<file path="src/rtl/snn_pkg.sv">
// ---------------------------------------------------------------------------
// snn_pkg
//   Shared types and widths for the SNN layer datapath.
//   - sched_state_t : layer scheduler FSM states
//   - SPIKE_W       : spikes per input vector
//   - WEIGHT_W      : bits per signed synaptic weight
//   - CURRENT_W     : bits of the signed input current
//   - WORD_W        : one neuron's packed weight word (SPIKE_W * WEIGHT_W)
// ---------------------------------------------------------------------------
package snn_pkg;

   localparam int SPIKE_W   = 8;
   localparam int WEIGHT_W  = 2;
   localparam int CURRENT_W = 5;
   localparam int WORD_W    = SPIKE_W * WEIGHT_W;

   typedef enum logic [2:0] {
      IDLE  = 3'd0,
      FETCH = 3'd1,
      LOAD  = 3'd2,
      CALC  = 3'd3,
      EMIT  = 3'd4
   } sched_state_t;

endpackage

</file>
<file path="src/rtl/snn_layer_scheduler.sv">
// ---------------------------------------------------------------------------
// snn_layer_scheduler
//   Time-shares one external input-current calculator across the neurons of
//   a layer. On start it latches the spike vector, then per neuron: reads the
//   weight word, registers it for the calculator, captures the calculator's
//   current, and hands it downstream over valid/ready. An all-zero spike
//   vector skips the memory and calculator and emits zero currents back to
//   back.
//
// Ports
//   clk, reset            : clock, asynchronous active-high reset
//   start, input_spikes   : pass request and spike vector (latched on start)
//   weight_rd_en/addr     : weight memory read strobe and neuron address
//   weight_data           : weight word, one cycle after the read strobe
//   calc_spikes/weights   : operands to the shared calculator
//   calc_current          : combinational calculator result
//   current_valid/ready   : downstream handshake
//   current_out/neuron_idx: presented current and its neuron
//   busy, done            : pass in progress / end-of-pass pulse
// ---------------------------------------------------------------------------
module snn_layer_scheduler
   import snn_pkg::*;
#(
   parameter int N_NEURONS = 8,
   parameter int IDX_W     = $clog2(N_NEURONS)
) (
   input  logic                 clk,
   input  logic                 reset,
   input  logic                 start,
   input  logic [SPIKE_W-1:0]   input_spikes,
   output logic                 weight_rd_en,
   output logic [IDX_W-1:0]     weight_addr,
   input  logic [WORD_W-1:0]    weight_data,
   output logic [SPIKE_W-1:0]   calc_spikes,
   output logic [WORD_W-1:0]    calc_weights,
   input  logic [CURRENT_W-1:0] calc_current,
   output logic                 current_valid,
   input  logic                 current_ready,
   output logic [CURRENT_W-1:0] current_out,
   output logic [IDX_W-1:0]     neuron_idx,
   output logic                 busy,
   output logic                 done
);

   localparam logic [IDX_W-1:0] LAST_IDX = IDX_W'(N_NEURONS - 1);

   sched_state_t           state_q, state_d;
   logic [IDX_W-1:0]       idx_q, idx_d;
   logic [SPIKE_W-1:0]     spk_q, spk_d;
   logic [WORD_W-1:0]      w_q, w_d;
   logic [CURRENT_W-1:0]   cur_q, cur_d;
   logic                   done_q, done_d;

   logic last_nrn;
   logic fast;
   logic hs;

   assign last_nrn = (idx_q == LAST_IDX);
   // The latch is only ever zero during a pass when the pass took the fast path.
   assign fast     = (spk_q == '0);
   assign hs       = (state_q == EMIT) && current_ready;

   // ---- FSM: state register ----
   always_ff @(posedge clk or posedge reset) begin
      if (reset) state_q <= IDLE;
      else       state_q <= state_d;
   end

   // ---- FSM: next state ----
   always_comb begin
      state_d = state_q;
      case (state_q)
         IDLE:  if (start) state_d = (input_spikes == '0) ? EMIT : FETCH;
         FETCH: state_d = LOAD;
         LOAD:  state_d = CALC;
         CALC:  state_d = EMIT;
         EMIT: begin
            if (current_ready) begin
               if (last_nrn)  state_d = IDLE;
               else if (fast) state_d = EMIT;
               else           state_d = FETCH;
            end
         end
         default: state_d = IDLE;
      endcase
   end

   // ---- FSM: outputs ----
   always_comb begin
      weight_rd_en  = (state_q == FETCH);
      current_valid = (state_q == EMIT);
      busy          = (state_q != IDLE);
   end

   // ---- datapath next state ----
   always_comb begin
      idx_d  = idx_q;
      spk_d  = spk_q;
      w_d    = w_q;
      cur_d  = cur_q;
      done_d = 1'b0;
      case (state_q)
         IDLE: begin
            if (start) begin
               spk_d = input_spikes;
               idx_d = '0;
               // Zero here doubles as the fast-path current for every neuron.
               cur_d = '0;
            end
         end
         LOAD: w_d   = weight_data;
         CALC: cur_d = calc_current;
         EMIT: begin
            if (hs) begin
               if (last_nrn) done_d = 1'b1;
               else          idx_d  = idx_q + IDX_W'(1);
            end
         end
         default: ;
      endcase
   end

   always_ff @(posedge clk or posedge reset) begin
      if (reset) begin
         idx_q  <= '0;
         spk_q  <= '0;
         w_q    <= '0;
         cur_q  <= '0;
         done_q <= 1'b0;
      end else begin
         idx_q  <= idx_d;
         spk_q  <= spk_d;
         w_q    <= w_d;
         cur_q  <= cur_d;
         done_q <= done_d;
      end
   end

   assign weight_addr  = idx_q;
   assign calc_spikes  = spk_q;
   assign calc_weights = w_q;
   assign current_out  = cur_q;
   assign neuron_idx   = idx_q;
   assign done         = done_q;

endmodule

</file>
<file path="config.mk">
export PLATFORM = ihp-sg13g2
export DESIGN_NAME = snn_layer_scheduler
export DESIGN_NICKNAME = d
export VERILOG_FILES = /design/src/rtl/snn_pkg.sv /design/src/rtl/snn_layer_scheduler.sv
export SDC_FILE = /design/constraint.sdc
export NUM_CORES = 1
export LEC_CHECK = 0
export CORE_MARGIN = 20
export CORE_UTILIZATION = 45
export CTS_CLUSTER_DIAMETER = 40
export DETAILED_ROUTE_END_ITERATION = 6
export DONT_BUFFER_PORTS = 1
export SLEW_MARGIN = 40
export SYNTH_ARGS = -nofsm -noshare
export SYNTH_HDL_FRONTEND = slang
export SYNTH_SLANG_ARGS = --single-unit
</file>
<file path="constraint.sdc">
create_clock -name clk -period 1.2 [get_ports clk]
set_clock_uncertainty 0.15 [all_clocks]
set_input_delay 0.12 -clock clk [delete_from_list [all_inputs] [get_ports clk]]
set_output_delay 0.12 -clock clk [all_outputs]
set_load 0.02 [all_outputs]
</file>
<file path="ihp-sg13g2_excerpts/config.mk">
# Excerpt of ihp-sg13g2/config.mk
# A value set with ?= is a default, which the design's own settings replace.
export DONT_USE_CELLS += \
sg13g2_lgcp_1 \
sg13g2_sighold \
sg13g2_slgcp_1 \
sg13g2_dfrbp_2
export CORE_MARGIN ?= 17.5
export PLACE_DENSITY ?= 0.65
export MIN_ROUTING_LAYER    ?= Metal2
export MAX_ROUTING_LAYER    ?= Metal5
</file>
<file path="ihp-sg13g2_excerpts/tech.lef">
# Excerpt of ihp-sg13g2/lef/sg13g2_tech.lef
LAYER Metal2
  TYPE ROUTING ;
  DIRECTION VERTICAL ;
  PITCH 0.48 ;
  WIDTH 0.20 ;
END Metal2
LAYER Metal3
  TYPE ROUTING ;
  DIRECTION HORIZONTAL ;
  PITCH 0.42 ;
  WIDTH 0.20 ;
END Metal3
LAYER Metal4
  TYPE ROUTING ;
  DIRECTION VERTICAL ;
  PITCH 0.48 ;
  WIDTH 0.20 ;
END Metal4
LAYER Metal5
  TYPE ROUTING ;
  DIRECTION HORIZONTAL ;
  PITCH 0.42 ;
  WIDTH 0.20 ;
END Metal5
# Excerpt of ihp-sg13g2/lef/sg13g2_stdcell.lef
SITE CoreSite
  CLASS CORE ;
  SIZE 0.48 BY 3.78 ;
END CoreSite
</file>
<file path="ihp-sg13g2_excerpts/setRC.tcl">
# Excerpt of ihp-sg13g2/setRC.tcl
# kohm/um and pF/um, for estimates until the routed wires are extracted.
set_layer_rc -layer Metal2 -resistance 2.53519E-03 -capacitance 1.69121E-04
set_layer_rc -layer Metal3 -resistance 1.54329E-03 -capacitance 1.82832E-04
set_layer_rc -layer Metal4 -resistance 6.31424E-04 -capacitance 1.66454E-04
set_layer_rc -layer Metal5 -resistance 6.84051E-04 -capacitance 8.57431E-05
set_wire_rc -signal -resistance 2.07259E-03 -capacitance 1.73072E-04
set_wire_rc -clock -resistance 2.48603E-03 -capacitance 1.44812E-04
</file>
<file path="ihp-sg13g2_excerpts/cells.lib">
/* An excerpt, not the whole library; the values are those that the flow read. Cells: for some kinds
   of gate, the type with the most instances after synthesis. It also covers part of the worst setup
   path after layout. Delay tables are given for some arcs of that path. Other cells, attributes and
   tables are omitted. */
/* ihp-sg13g2/lib/sg13g2_stdcell_typ_1p20V_25C.lib */
library (sg13g2_stdcell_typ_1p20V_25C) {
  delay_model : table_lookup;
  capacitive_load_unit (1,pf);
  leakage_power_unit : "1pW";
  time_unit : "1ns";
  voltage_unit : "1V";
  nom_temperature : 25;
  nom_voltage : 1.2;
  operating_conditions (sg13g2_stdcell_typ_1p20V_25C) {
    process : 1;
    temperature : 25;
    voltage : 1.2;
  }
  lu_table_template (TIMING_DELAY_7x7ds1) {
    variable_1 : input_net_transition;
    variable_2 : total_output_net_capacitance;
  }
  cell (sg13g2_a22oi_1) {
    area : 10.8486;
    cell_leakage_power : 138.865;
    pin (Y) {
      direction : "output";
      function : "!((A1*A2)+(B1*B2))";
      max_capacitance : 0.3;
    }
    pin (A1) {
      direction : "input";
      capacitance : 0.00310361;
    }
    pin (A2) {
      direction : "input";
      capacitance : 0.00309569;
    }
    pin (B1) {
      direction : "input";
      capacitance : 0.00303787;
    }
    pin (B2) {
      direction : "input";
      capacitance : 0.00301539;
    }
  }
  cell (sg13g2_and2_2) {
    area : 10.8864;
    pin (X) {
      direction : "output";
      function : "(A*B)";
      max_capacitance : 0.6;
      timing () {
        related_pin : "B";
        timing_sense : positive_unate;
        timing_type : combinational;
        cell_rise (TIMING_DELAY_7x7ds1) {
          index_1 ("0.0186, 0.0966, 0.174, 0.3294, 0.6408, 1.263, 2.5074");
          index_2 ("0.001, 0.0468, 0.078, 0.1296, 0.216, 0.36, 0.6");
          values ( \
            "0.0863817, 0.164218, 0.208246, 0.280281, 0.400073, 0.599395, 0.931629", \
            "0.119986, 0.198528, 0.24261, 0.314469, 0.434329, 0.633674, 0.965843", \
            "0.144608, 0.224905, 0.269037, 0.341002, 0.460875, 0.660283, 0.993076", \
            "0.181627, 0.265615, 0.309697, 0.381248, 0.500942, 0.700111, 1.03208", \
            "0.235511, 0.327055, 0.370792, 0.442369, 0.561368, 0.760781, 1.09274", \
            "0.307934, 0.414085, 0.460001, 0.531162, 0.650285, 0.849322, 1.18049", \
            "0.403586, 0.532255, 0.582371, 0.656539, 0.775702, 0.97391, 1.30546" \
          );
        }
      }
    }
    pin (A) {
      direction : "input";
      capacitance : 0.00253864;
    }
    pin (B) {
      direction : "input";
      capacitance : 0.00255322;
    }
  }
  cell (sg13g2_buf_2) {
    area : 9.072;
    pin (X) {
      direction : "output";
      function : "A";
      max_capacitance : 0.6;
      timing () {
        related_pin : "A";
        timing_sense : positive_unate;
        timing_type : combinational;
        cell_rise (TIMING_DELAY_7x7ds1) {
          index_1 ("0.0186, 0.0966, 0.174, 0.3294, 0.6408, 1.263, 2.5074");
          index_2 ("0.001, 0.0468, 0.078, 0.1296, 0.216, 0.36, 0.6");
          values ( \
            "0.0560683, 0.126202, 0.169967, 0.241918, 0.362315, 0.562233, 0.895548", \
            "0.0935084, 0.164723, 0.20844, 0.280341, 0.400506, 0.601202, 0.934418", \
            "0.117733, 0.190429, 0.234213, 0.306203, 0.42641, 0.626761, 0.960431", \
            "0.152792, 0.229717, 0.272788, 0.344359, 0.46425, 0.664215, 0.997503", \
            "0.200937, 0.287749, 0.330368, 0.401223, 0.520785, 0.719891, 1.05289", \
            "0.26609, 0.368462, 0.411913, 0.48229, 0.601108, 0.800279, 1.13212", \
            "0.354724, 0.48041, 0.528316, 0.600564, 0.719995, 0.917843, 1.24889" \
          );
        }
      }
    }
    pin (A) {
      direction : "input";
      capacitance : 0.00261926;
    }
  }
  cell (sg13g2_dfrbpq_1) {
    area : 48.9888;
    cell_leakage_power : 510.516;
    pin (Q) {
      direction : "output";
      function : "IQ";
      max_capacitance : 0.3;
      timing () {
        related_pin : "CLK";
        timing_sense : non_unate;
        timing_type : rising_edge;
        cell_fall (TIMING_DELAY_7x7ds1) {
          index_1 ("0.0186, 0.0966, 0.174, 0.3294, 0.6408, 1.263, 2.5074");
          index_2 ("0.001, 0.0234, 0.039, 0.0648, 0.108, 0.18, 0.3");
          values ( \
            "0.154285, 0.209118, 0.243731, 0.300859, 0.396453, 0.555453, 0.820278", \
            "0.191894, 0.246853, 0.281603, 0.338701, 0.434144, 0.593605, 0.857955", \
            "0.217177, 0.272107, 0.306819, 0.363899, 0.459339, 0.618299, 0.883161", \
            "0.253708, 0.308658, 0.343414, 0.400468, 0.495945, 0.654813, 0.919667", \
            "0.304544, 0.359502, 0.394272, 0.451322, 0.546755, 0.705678, 0.97054", \
            "0.373717, 0.428682, 0.463415, 0.520528, 0.615938, 0.774976, 1.03977", \
            "0.460282, 0.51517, 0.549932, 0.607023, 0.702482, 0.861511, 1.12629" \
          );
        }
      }
    }
    pin (CLK) {
      direction : "input";
      capacitance : 0.00276968;
    }
    pin (D) {
      direction : "input";
      capacitance : 0.00141962;
    }
    pin (RESET_B) {
      direction : "input";
      capacitance : 0.00508666;
    }
    ff (IQ,IQN) {
      clear : "RESET_B'";
      clocked_on : "CLK";
      next_state : "D";
    }
  }
  cell (sg13g2_inv_1) {
    area : 5.4432;
    cell_leakage_power : 63.0032;
    pin (Y) {
      direction : "output";
      function : "!(A)";
      max_capacitance : 0.3;
    }
    pin (A) {
      direction : "input";
      capacitance : 0.00286745;
    }
  }
  cell (sg13g2_mux2_1) {
    area : 18.144;
    cell_leakage_power : 246.339;
    pin (X) {
      direction : "output";
      function : "(!S*A0)+(S*A1)";
      max_capacitance : 0.3;
    }
    pin (A0) {
      direction : "input";
      capacitance : 0.00278055;
    }
    pin (A1) {
      direction : "input";
      capacitance : 0.00288461;
    }
    pin (S) {
      direction : "input";
      capacitance : 0.00505031;
    }
  }
  cell (sg13g2_o21ai_1) {
    area : 9.072;
    cell_leakage_power : 126.64;
    pin (Y) {
      direction : "output";
      function : "!((A1+A2)*B1)";
      max_capacitance : 0.3;
    }
    pin (A1) {
      direction : "input";
      capacitance : 0.00337155;
    }
    pin (A2) {
      direction : "input";
      capacitance : 0.0033406;
    }
    pin (B1) {
      direction : "input";
      capacitance : 0.00320963;
    }
  }
}
</file>
Cells and area after synthesis, for the excerpt's cell types --
Instances and area:
- dfrbpq_1 | count 36, area 1763.6 um^2
- mux2_1 | count 26, area 471.7 um^2
- inv_1 | count 11, area 59.9 um^2
- o21ai_1 | count 7, area 63.5 um^2
- a22oi_1 | count 6, area 65.1 um^2
- buf_2 | count 1, area 9.1 um^2
- types not in the excerpt (18) | count 39, area 408.2 um^2
- total | count 126, area 2841.1 um^2

Worst setup path after layout, arc by arc --
Loads are pin plus wire capacitance. Wire resistance can move a delay away from a plain table lookup.
Start of the path: path kind reg2out, clock arrival at the launching flip-flop 0.2193 ns
Arc by arc:
- dfrbpq_1 | timing arc CLK->Q, edges rise->fall, input wire delay 0.0000 ns, input transition 0.0391 ns, output load 0.0381 pF, cell delay 0.2513 ns, output arrival 0.4706 ns
- nor2_2 | timing arc B->Y, edges fall->rise, input wire delay 0.0006 ns, input transition 0.1219 ns, output load 0.0102 pF, cell delay 0.0908 ns, output arrival 0.5620 ns
- and2_2 | timing arc B->X, edges rise->rise, input wire delay 0.0000 ns, input transition 0.0735 ns, output load 0.0263 pF, cell delay 0.1531 ns, output arrival 0.7151 ns
- buf_2 | timing arc A->X, edges rise->rise, input wire delay 0.0003 ns, input transition 0.0716 ns, output load 0.0268 pF, cell delay 0.1211 ns, output arrival 0.8366 ns
At the end point: data arrival time 0.8370 ns, required time 0.9300 ns, path slack 0.0930 ns

==> qor.csv <==
metric,value,unit
grt_use_total,0.0575,
routed-via-count,1049,
p_leak,182,nW
antenna_cells,0,
num_rows,20,
p_sw,0.00129,W
wl_metal2,3.46,mm
initial_core_util,0.475,
power_frac_comb,0.223,
seqPwrFrac,0.656,
synthTopCellsByArea,"dfrbpq_1 (62%), mux2_1 (17%), a22oi_1 (2.3%)",
ios,72,
setup_tns,0,ns
maxSlewViolCount,0,
crit_slowest_cell,dfrbpq_1,
yosysWarnings,1,
die_x,119,um
grt_start_max_net_pins,9,
highest_layer,Metal4,
power.internal,0.00329,W
p_clk_frac,0.122,
start_kind,flip-flop,
hpwl,4.23,mm
maxCapViolations,0,
r2r_cells,4,
antenna_left,0,
cts_buffer_depth,2,
synth_seq_cells,36,
avgSynthCellArea,22.6,um2
yosysTopAreaCell,dfrbpq_1,
mappedNetlistArea,2840,um2
path_class,flip-flop to primary output,
finalSetupViolCount,0,
period_needed,1.11,ns
clk_pin_slew,0.04,ns
critPathArrivalTime,0.84,ns
fin_crit_sh,0.923,
route.metal4.wl,35,um
postCtsSetupBuffers,0,
syn-num-nets,159,
first_iter_violations,63,
rsz0062_at_grt,no,
syn_inst,126,
yosysSeqAreaShare,0.621,
cts-root-buf,buf_4,
post-route-drc-count,0,
syn2layout_area_growth,25.3,%
cts_max_level,3,
peakVddDrop,0.0105,V
cts_sinks,36,
hold_viol_final,0,
cts_tree,done,
die_area,14300,um2
metal3_length,2.20,mm
status,"finished, final reports clean",
cp_cell_sequence,nor2_2 > and2_2 > buf_2,
wire_per_inst,31.5,um
end_kind,primary output,
drv_fanout,0,
final_core_util,0.595,
die_h,119,um
max_stage_delay,0.25,ns
via_per_inst,5.80,
cp_max_fo,7,
antenna_found_initial,0,
synth.distinct_cells,24,
grt_first_pass_wirelength,8.43,mm
worst_slew_pin_slew,0.218,ns
first_global_vias,1134,
nWellTaps,0,
drive_above_1_share,0.105,
powerDensity,1290,nW/um2
core,5990,um2
numCtsBuffers,9,
port_buffers,0,
crit_required,0.93,ns
max_slew_margin,0.913,
min-delay-path-class,primary input to asynchronous set/reset pin,
fmax,0.903,GHz
grt_overflow,0,
nets,212,
wl,5.69,mm
clock_latency,0.22,ns
synth.top_cell.area_share,0.621,
swShare,0.282,
ys_dominant_reg_cell,dfrbpq_1,
dr.pass1.iters,4,
place_congestion,0.590,
==> routing by layer <==
metal | global-route usage | vias up
Metal5 | 0 | -
Metal4 | 0 | 0
Metal3 | 0.0774 | 10
Metal2 | 0.164 | 464
Metal1 | - | 575
==> cells in the mapped netlist (2+ instances only) <==
cell type  instances
nor3_1             2
and2_1             2
nor4_1             4
nand2_1            6
nand2b_1           2
a21oi_1            4
nand2_2            2
a22oi_1            6
o21ai_1            7
buf_1              3
nand3_1            3
mux2_1            26
dfrbpq_1          36
nor2_1             2
inv_1             11
nand4_1            2
==> state kept, by name (all words and copies together), names as in the netlist <==
name          cells
done              1
current_out       5
state_q           3
calc_spikes       8
calc_weights     16
neuron_idx        3
==> critical path, delay by kind of cell (launching register included) <==
family	cells	cell delay, ns
simple gates	2	0.24
buf+inv	1	0.12
flops	1	0.25
==> placed cells by master, fill, tap and decap left out, types with 3 or more instances in the layout <==
cell type / synthesis / final
nand2_1: 6 / 6
dfrbpq_1: 36 / 35
inv_1: 11 / 15
buf_4: 1 / 10
a22oi_1: 6 / 6
mux2_1: 26 / 26
o21ai_1: 7 / 7
nand3_1: 3 / 3
dlygate4sd3_1: 0 / 32
buf_1: 3 / 13
a21oi_1: 4 / 4
nor4_1: 4 / 4
==> worst paths after layout <==
kind,start,end,slack (ns)
max,state_q[0]$_DFFE_PP0P_,current_valid,0.09
min,reset,calc_weights[1]$_DFFE_PP0P_,0.01
max reg2reg,state_q[2]$_DFFE_PP0P_,calc_weights[6]$_DFFE_PP0P_,0.14
min reg2reg,neuron_idx[1]$_DFFE_PP0P_,neuron_idx[1]$_DFFE_PP0P_,0.19
max in group asynchronous,reset,calc_weights[5]$_DFFE_PP0P_,0.60
min in group clk,input_spikes[3],state_q[0]$_DFFE_PP0P_,0.03
==> cell type report <==
class / instances / area (um2)
Inverter: 11 / 59.9
Clock inverter: 4 / 21.8
Clock buffer: 9 / 131
Sequential cell: 36 / 1770
Timing Repair Buffer: 48 / 650
Multi-Input combinational cell: 73 / 933
Fill cell: 290 / 2430
==> power groups by stage <==
stage          logic, W  registers [W]  clock network [W]
2_1_floorplan  0.000854        0.00291                  0
3_3_place_gp   0.000922        0.00304                  0
3_5_place_dp   0.000941        0.00305                  0
4_1_cts         0.00102        0.00303           0.000571
5_1_grt         0.00112        0.00308           0.000618
6_report        0.00102        0.00301           0.000557
==> cell families (layout without fill, tap and decap cells) <==
logic type / count (synthesis) / count (layout) / share of synthesized area
compound gates: 17 / 17 / 0.0580
buf+inv: 17 / 72 / 0.0530
simple gates: 29 / 29 / 0.0971
flops: 36 / 36 / 0.621
xor+xnor: 1 / 1 / 0.00511
mux: 26 / 26 / 0.166
==> timing repair <==
item | in CTS | in global routing
endpoints found under the hold margin | 33 | 0
hold buffers | 32 | 0
resized for setup | 2 | 2
endpoints found under the setup margin | 1 | 1
==> per-stage QoR <==
stage               hold slack (ns)  cells  power, W  worst slack, ns  cell area, um2
global placement             0.0672    136   0.00396            0.161            2880
detailed placement           0.0592    136   0.00399            0.133            2880
global route                 0.0286    181   0.00482           0.0134            3560
finish                       0.0140    181   0.00458           0.0930            3560
CTS                          0.0148    181   0.00462           0.0222            3550
floorplan                    0.0494    126   0.00377           0.0969            2840
Note: power is estimated with default switching activity, not from simulation.
